## src/rtl/tdm_pkg.sv

```systemverilog
// Shared types and helpers for the TDM receive demultiplexer.
package tdm_pkg;

    typedef enum logic {
        HUNT = 1'b0,
        LOCK = 1'b1
    } state_t;

    // Slot index width; a one-slot frame still needs a 1-bit counter.
    function automatic int slot_w(input int n);
        return (n > 1) ? $clog2(n) : 1;
    endfunction

endpackage

```

## src/rtl/tdm_slot_counter.sv

```systemverilog
// Expected-slot counter: load-to-1 on a sync beat, increment with wrap otherwise.
module tdm_slot_counter
    import tdm_pkg::*;
#(
    parameter int NCH = 2,
    localparam int SLOT_W = slot_w(NCH)
) (
    input  logic              clk,
    input  logic              rst,
    input  logic              en,
    input  logic              load,
    input  logic              inc,
    output logic [SLOT_W-1:0] slot,
    output logic              is_last
);

    // After a sync beat the next expected slot is 1, which wraps to 0 for NCH=1.
    localparam logic [SLOT_W-1:0] LOAD_VAL = SLOT_W'((NCH > 1) ? 1 : 0);
    localparam logic [SLOT_W-1:0] LAST     = SLOT_W'(NCH - 1);

    assign is_last = (slot == LAST);

    always_ff @(posedge clk or posedge rst) begin
        if (rst) begin
            slot <= '0;
        end else if (en) begin
            if (load)
                slot <= LOAD_VAL;
            else if (inc)
                slot <= is_last ? '0 : slot + SLOT_W'(1);
        end
    end

endmodule

```

## src/rtl/tdm_demux.sv

```systemverilog
// Receive side of the TDM link: frame alignment, per-slot capture and frame snapshot.
module tdm_demux
    import tdm_pkg::*;
#(
    parameter int NCH   = 2,
    parameter int WIDTH = 1
) (
    input  logic                 clk,
    input  logic                 rst,
    input  logic [WIDTH-1:0]     din,
    input  logic                 din_valid,
    input  logic                 sync,
    output logic [NCH*WIDTH-1:0] ch_data,
    output logic [NCH-1:0]       ch_valid,
    output logic [NCH*WIDTH-1:0] frame_data,
    output logic                 frame_valid,
    output logic                 locked,
    output logic                 sync_err
);

    localparam int SLOT_W = slot_w(NCH);
    localparam logic [SLOT_W-1:0] LAST = SLOT_W'(NCH - 1);

    state_t               state;
    logic [SLOT_W-1:0]    slot;
    logic [SLOT_W-1:0]    cap_slot;
    logic                 is_last;
    logic                 capture;
    logic                 err;
    logic                 last_cap;
    logic [NCH*WIDTH-1:0] merged;

    tdm_slot_counter #(.NCH(NCH)) u_slot (
        .clk     (clk),
        .rst     (rst),
        .en      (din_valid),
        .load    (capture && sync),
        .inc     (capture && !sync),
        .slot    (slot),
        .is_last (is_last)
    );

    // A sync beat always lands in slot 0, whether it was expected or is a realign.
    always_comb begin
        capture  = 1'b0;
        err      = 1'b0;
        cap_slot = sync ? '0 : slot;
        if (din_valid) begin
            case (state)
                HUNT: capture = sync;
                LOCK: begin
                    capture = sync || (slot != '0);
                    err     = sync ? (slot != '0) : (slot == '0);
                end
                default: capture = 1'b0;
            endcase
        end
        last_cap = capture && (cap_slot == LAST);
        merged   = ch_data;
        for (int k = 0; k < NCH; k++)
            if (cap_slot == SLOT_W'(k))
                merged[k*WIDTH +: WIDTH] = din;
    end

    assign locked = (state == LOCK);

    always_ff @(posedge clk or posedge rst) begin
        if (rst) begin
            state       <= HUNT;
            ch_data     <= '0;
            ch_valid    <= '0;
            frame_data  <= '0;
            frame_valid <= 1'b0;
            sync_err    <= 1'b0;
        end else begin
            for (int k = 0; k < NCH; k++)
                ch_valid[k] <= capture && (cap_slot == SLOT_W'(k));
            if (capture)
                ch_data <= merged;
            frame_valid <= last_cap;
            if (last_cap)
                frame_data <= merged;
            sync_err <= err;
            // Slot 0 without sync means alignment is lost; drop the beat and re-hunt.
            if (din_valid) begin
                if (state == HUNT && sync)
                    state <= LOCK;
                else if (state == LOCK && !sync && slot == '0)
                    state <= HUNT;
            end
        end
    end

endmodule
```

## config.mk

```make
export PLATFORM = ihp-sg13g2
export DESIGN_NAME = tdm_demux
export DESIGN_NICKNAME = d
export VERILOG_FILES = /design/src/rtl/tdm_pkg.sv /design/src/rtl/tdm_slot_counter.sv /design/src/rtl/tdm_demux.sv
export SDC_FILE = /design/constraint.sdc
export NUM_CORES = 1
export LEC_CHECK = 0
export ABC_AREA = 1
export BUFFER_PORTS_ARGS = -buffer_cell sg13g2_buf_2
export CORE_AREA = 20 20 83 86
export DETAILED_ROUTE_END_ITERATION = 10
export DIE_AREA = 0 0 103 106
export PLACE_DENSITY_LB_ADDON = 0.12
export SLEW_MARGIN = 20
export SYNTH_ARGS = -nofsm -noshare
export SYNTH_HDL_FRONTEND = slang
export SYNTH_SLANG_ARGS = --single-unit
```

## constraint.sdc

```tcl
create_clock -name clk -period 1.7 [get_ports clk]
set_clock_uncertainty 0.05 [all_clocks]
set_input_delay 0.17 -clock clk [delete_from_list [all_inputs] [get_ports clk]]
set_output_delay 0.17 -clock clk [all_outputs]
set_load 0.01 [all_outputs]
```

==> results by group <==
Run status
  – Run status: finished, final reports clean

Worst setup path
  – Terminus of the critical flop-to-flop path: ch_data[1]
  – Critical path type: register to register
  – Critical path arrival: about 0.75 ns
  – Type of element capturing the critical path: register
  – Data required time at the worst endpoint: 1.69 ns
  – Start point of the critical path: u_slot.is_last
  – Worst flop-to-flop path startpoint: u_slot.is_last
  – Worst setup path endpoint: ch_data[1]
  – CP Launch Type: register
  – Worst reg-to-reg setup slack: 0.94 ns
  – Worst Reg-to-Reg Cells: 4
  – Largest driver fanout on the critical path: 6

GRT
  – GR Util All Layers: under 10%
  – Number of global-route vias before repair: between 300 and 400
  – Gr ovfl total: 0
  – Wire length of the first global-routing pass: around 2300 um
  – Number of antenna violations at the first check in global routing: 0
  – Pin count of the biggest net entering global routing: 7

Drt
  – Final antenna-violating net count: 0
  – Length of routed Metal3 wiring: 501 um
  – Number of vias per cell: 5.115
  – DR pass1 iterations: 4
  – Drt wl/cell: ~22 um
  – Routed length on Metal4: ~16 um
  – DRC errors left: 0
  – Number of violations reported at the end of detailed-routing iteration 0: 19
  – Via count: about 310
  – WL Metal2: between 800 and 900 um
  – Overall routed net length: 1363 um

STA
  – Final count of negative-setup-slack endpoints: 0
  – Actual slew at the worst max-slew pin: 0.1779 ns
  – Max-fanout violation count: 0
  – Final critical-path setup slack: between 0.9 and 1 ns
  – RSZ-0062 raised after global routing: false
  – Max-slew violation count: 0
  – Shortest clock period the worst path allows after layout: approximately 0.76 ns
  – Number of failing hold endpoints at the final stage: 0
  – Timing-limited maximum frequency: ~1.3 GHz
  – Accumulated negative setup slack: 0 ns
  – Crit share post-route: between 40% and 50%
  – Worst relative slew slack: 92.91%

Synthesis
  – Post-synthesis instance total: 44
  – Synthesized area per cell: between 15 and 20 um^2
  – Number of flip-flops and latches in the synthesized netlist: 9
  – Fraction of the yosys area taken by sequential cells: between 60% and 70%
  – Area of the mapped netlist: ~730 um^2
  – Yosys warning total: 1
  – Number of distinct library cells after synthesis: 13
  – Post-Syn Nets: 49

Hold path
  – Class of the tightest hold or removal check: input pin to register
  – Hold depth: 3

Die
  – Core box area: 3774 um^2
  – Vertical extent of the die: around 110 um
  – Initial standard-cell utilization of the core: around a fifth
  – Count of standard-cell rows: 16
  – Die W: 103 um
  – Number of ports placed on the die boundary: 14
  – Die Area: roughly 11,000 um^2
  – Inserted tap cell count: 0

Power
  – Pwr Total: 0.5529 mW
  – Leakage power figure: 182.6 nW
  – Peak ir drop on the vdd network: roughly 1900 uV
  – Total power per unit cell area: between 600 and 700 nW/um^2

Finish
  – Top library cells by usage in the layout, fill and taps aside: sg13g2_nand2_1 (16), sg13g2_buf_2 (16), sg13g2_dfrbpq_1 (9), sg13g2_nand3_1 (5), sg13g2_inv_1 (4)
  – Share of the core filled with cells: 23.22%
  – Share of layout cells above drive strength 1: around a third
  – Count of filler cells inserted in the layout: 277
  – Ant. Diodes: 0
  – Synth-to-layout area growth: 20.75%
  – Fin nets: 67

Placement
  – Placement-stage worst setup slack: between 0.9 and 1 ns
  – Number of input and output port buffers inserted: 13
  – Placed wire-length estimate: roughly 1100 um
  – Final weighted congestion of routability-driven global placement: between 0.4 and 0.5

Run
  – Number of max-capacitance violations reported: 0

Clock tree
  – Clock tree buffer depth: 2
  – CTS clock-pin slew for the worst setup and hold paths: 0.06 ns
  – Number of clock buffers inserted by TritonCTS: 3
  – Worst skew pair latency: 0.16 ns
  – Hold-fix buffers, CTS: 0
  – CTS HTree Levels: 1
  – Sinks on the clock net: 9
  – Number of setup buffers added after CTS: 0
  – Clock root buffer master: sg13g2_buf_2
  – Number of gates resized after cts: 0
  – TritonCTS clock tree: done
-- synth_stat cells --
cell type	n	area share [%]
sg13g2_nand3_1	5	6.3
sg13g2_buf_1	1	1.0
sg13g2_nand2_2	2	3.0
sg13g2_nor3_1	1	1.3
sg13g2_nand2b_1	2	2.5
sg13g2_inv_2	1	1.0
sg13g2_dfrbpq_1	9	61
sg13g2_inv_1	3	2.3
sg13g2_a21o_1	1	1.7
sg13g2_nand2_1	16	16
sg13g2_inv_4	1	1.5
sg13g2_a21oi_1	1	1.3
sg13g2_nor2_2	1	1.5
-- metal layers --
| layer | part of all wire (%) | GRT usage, % | vias to the layer above |
|---|---|---|---|
| Metal5 | 0 | 0 | - |
| Metal4 | 1.2 | 0 | 0 |
| Metal3 | 37 | 2.600 | 2 |
| Metal2 | 62 | 6.437 | 131 |
| Metal1 | - | - | 179 |
-- critical path: stages (launching register included) --
cell,delay (ns)
sg13g2_dfrbpq_1,0.25
sg13g2_nand3_1,0.16
sg13g2_nand2_1,0.08
sg13g2_nand2_1,0.06
sg13g2_nand2_1,0.04
-- how the worst min path moves through the flow --
stage	start	slack, ns	endpoint
2_1_floorplan	sync	0.23	sync_err
3_3_place_gp	frame_data[1]	0.24	frame_data[1]
3_5_place_dp	frame_data[0]	0.24	frame_data[0]
4_1_cts	sync	0.16	sync_err
5_1_grt	sync	0.16	sync_err
6_report	sync	0.17	sync_err
-- cell families after synthesis --
logic type,after synthesis,share of synthesized area (%)
AO/OA/AOI/OAI,2,3.000
buffers and inverters,6,5.750
flip-flops,9,60.75
AND/OR/NAND/NOR,27,30.50
-- power breakdown --
| group | internal [mW] | total [mW] | switching, mW |
|---|---|---|---|
| Combinational | 0.0474 | 0.0993 | 0.0518 |
| Clock | 0.0368 | 0.0825 | 0.0455 |
| Sequential | 0.349 | 0.371 | 0.0216 |
| Total | 0.434 | 0.553 | 0.119 |
-- through the flow --
stage | hold slack, ns | instances | cell area, um^2
3_5_place_dp | 0.2386 | 57 | 843.7
5_1_grt | 0.1614 | 61 | 876.4
3_3_place_gp | 0.2388 | 57 | 843.7
2_1_floorplan | 0.2268 | 44 | 725.8
4_1_cts | 0.1648 | 61 | 876.4
6_report | 0.1691 | 61 | 876.4
-- area by class of cell --
class	instances	area, um^2	share of cell area, %
Clock buffer	3	27.22	3.106
Clock inverter	1	5.443	0.6211
Inverter	5	34.47	3.934
Multi-Input combinational cell	29	243.1	27.74
Sequential cell	9	440.9	50.31
Timing Repair Buffer	14	125.2	14.29
-- sequential cells by signal, summed over array words and instances, names as in the netlist --
name	count
frame_data	2
sync_err	1
locked	1
ch_valid	2
u_slot.is_last	1
ch_data	2
Note: power is estimated with default switching activity, not from simulation.
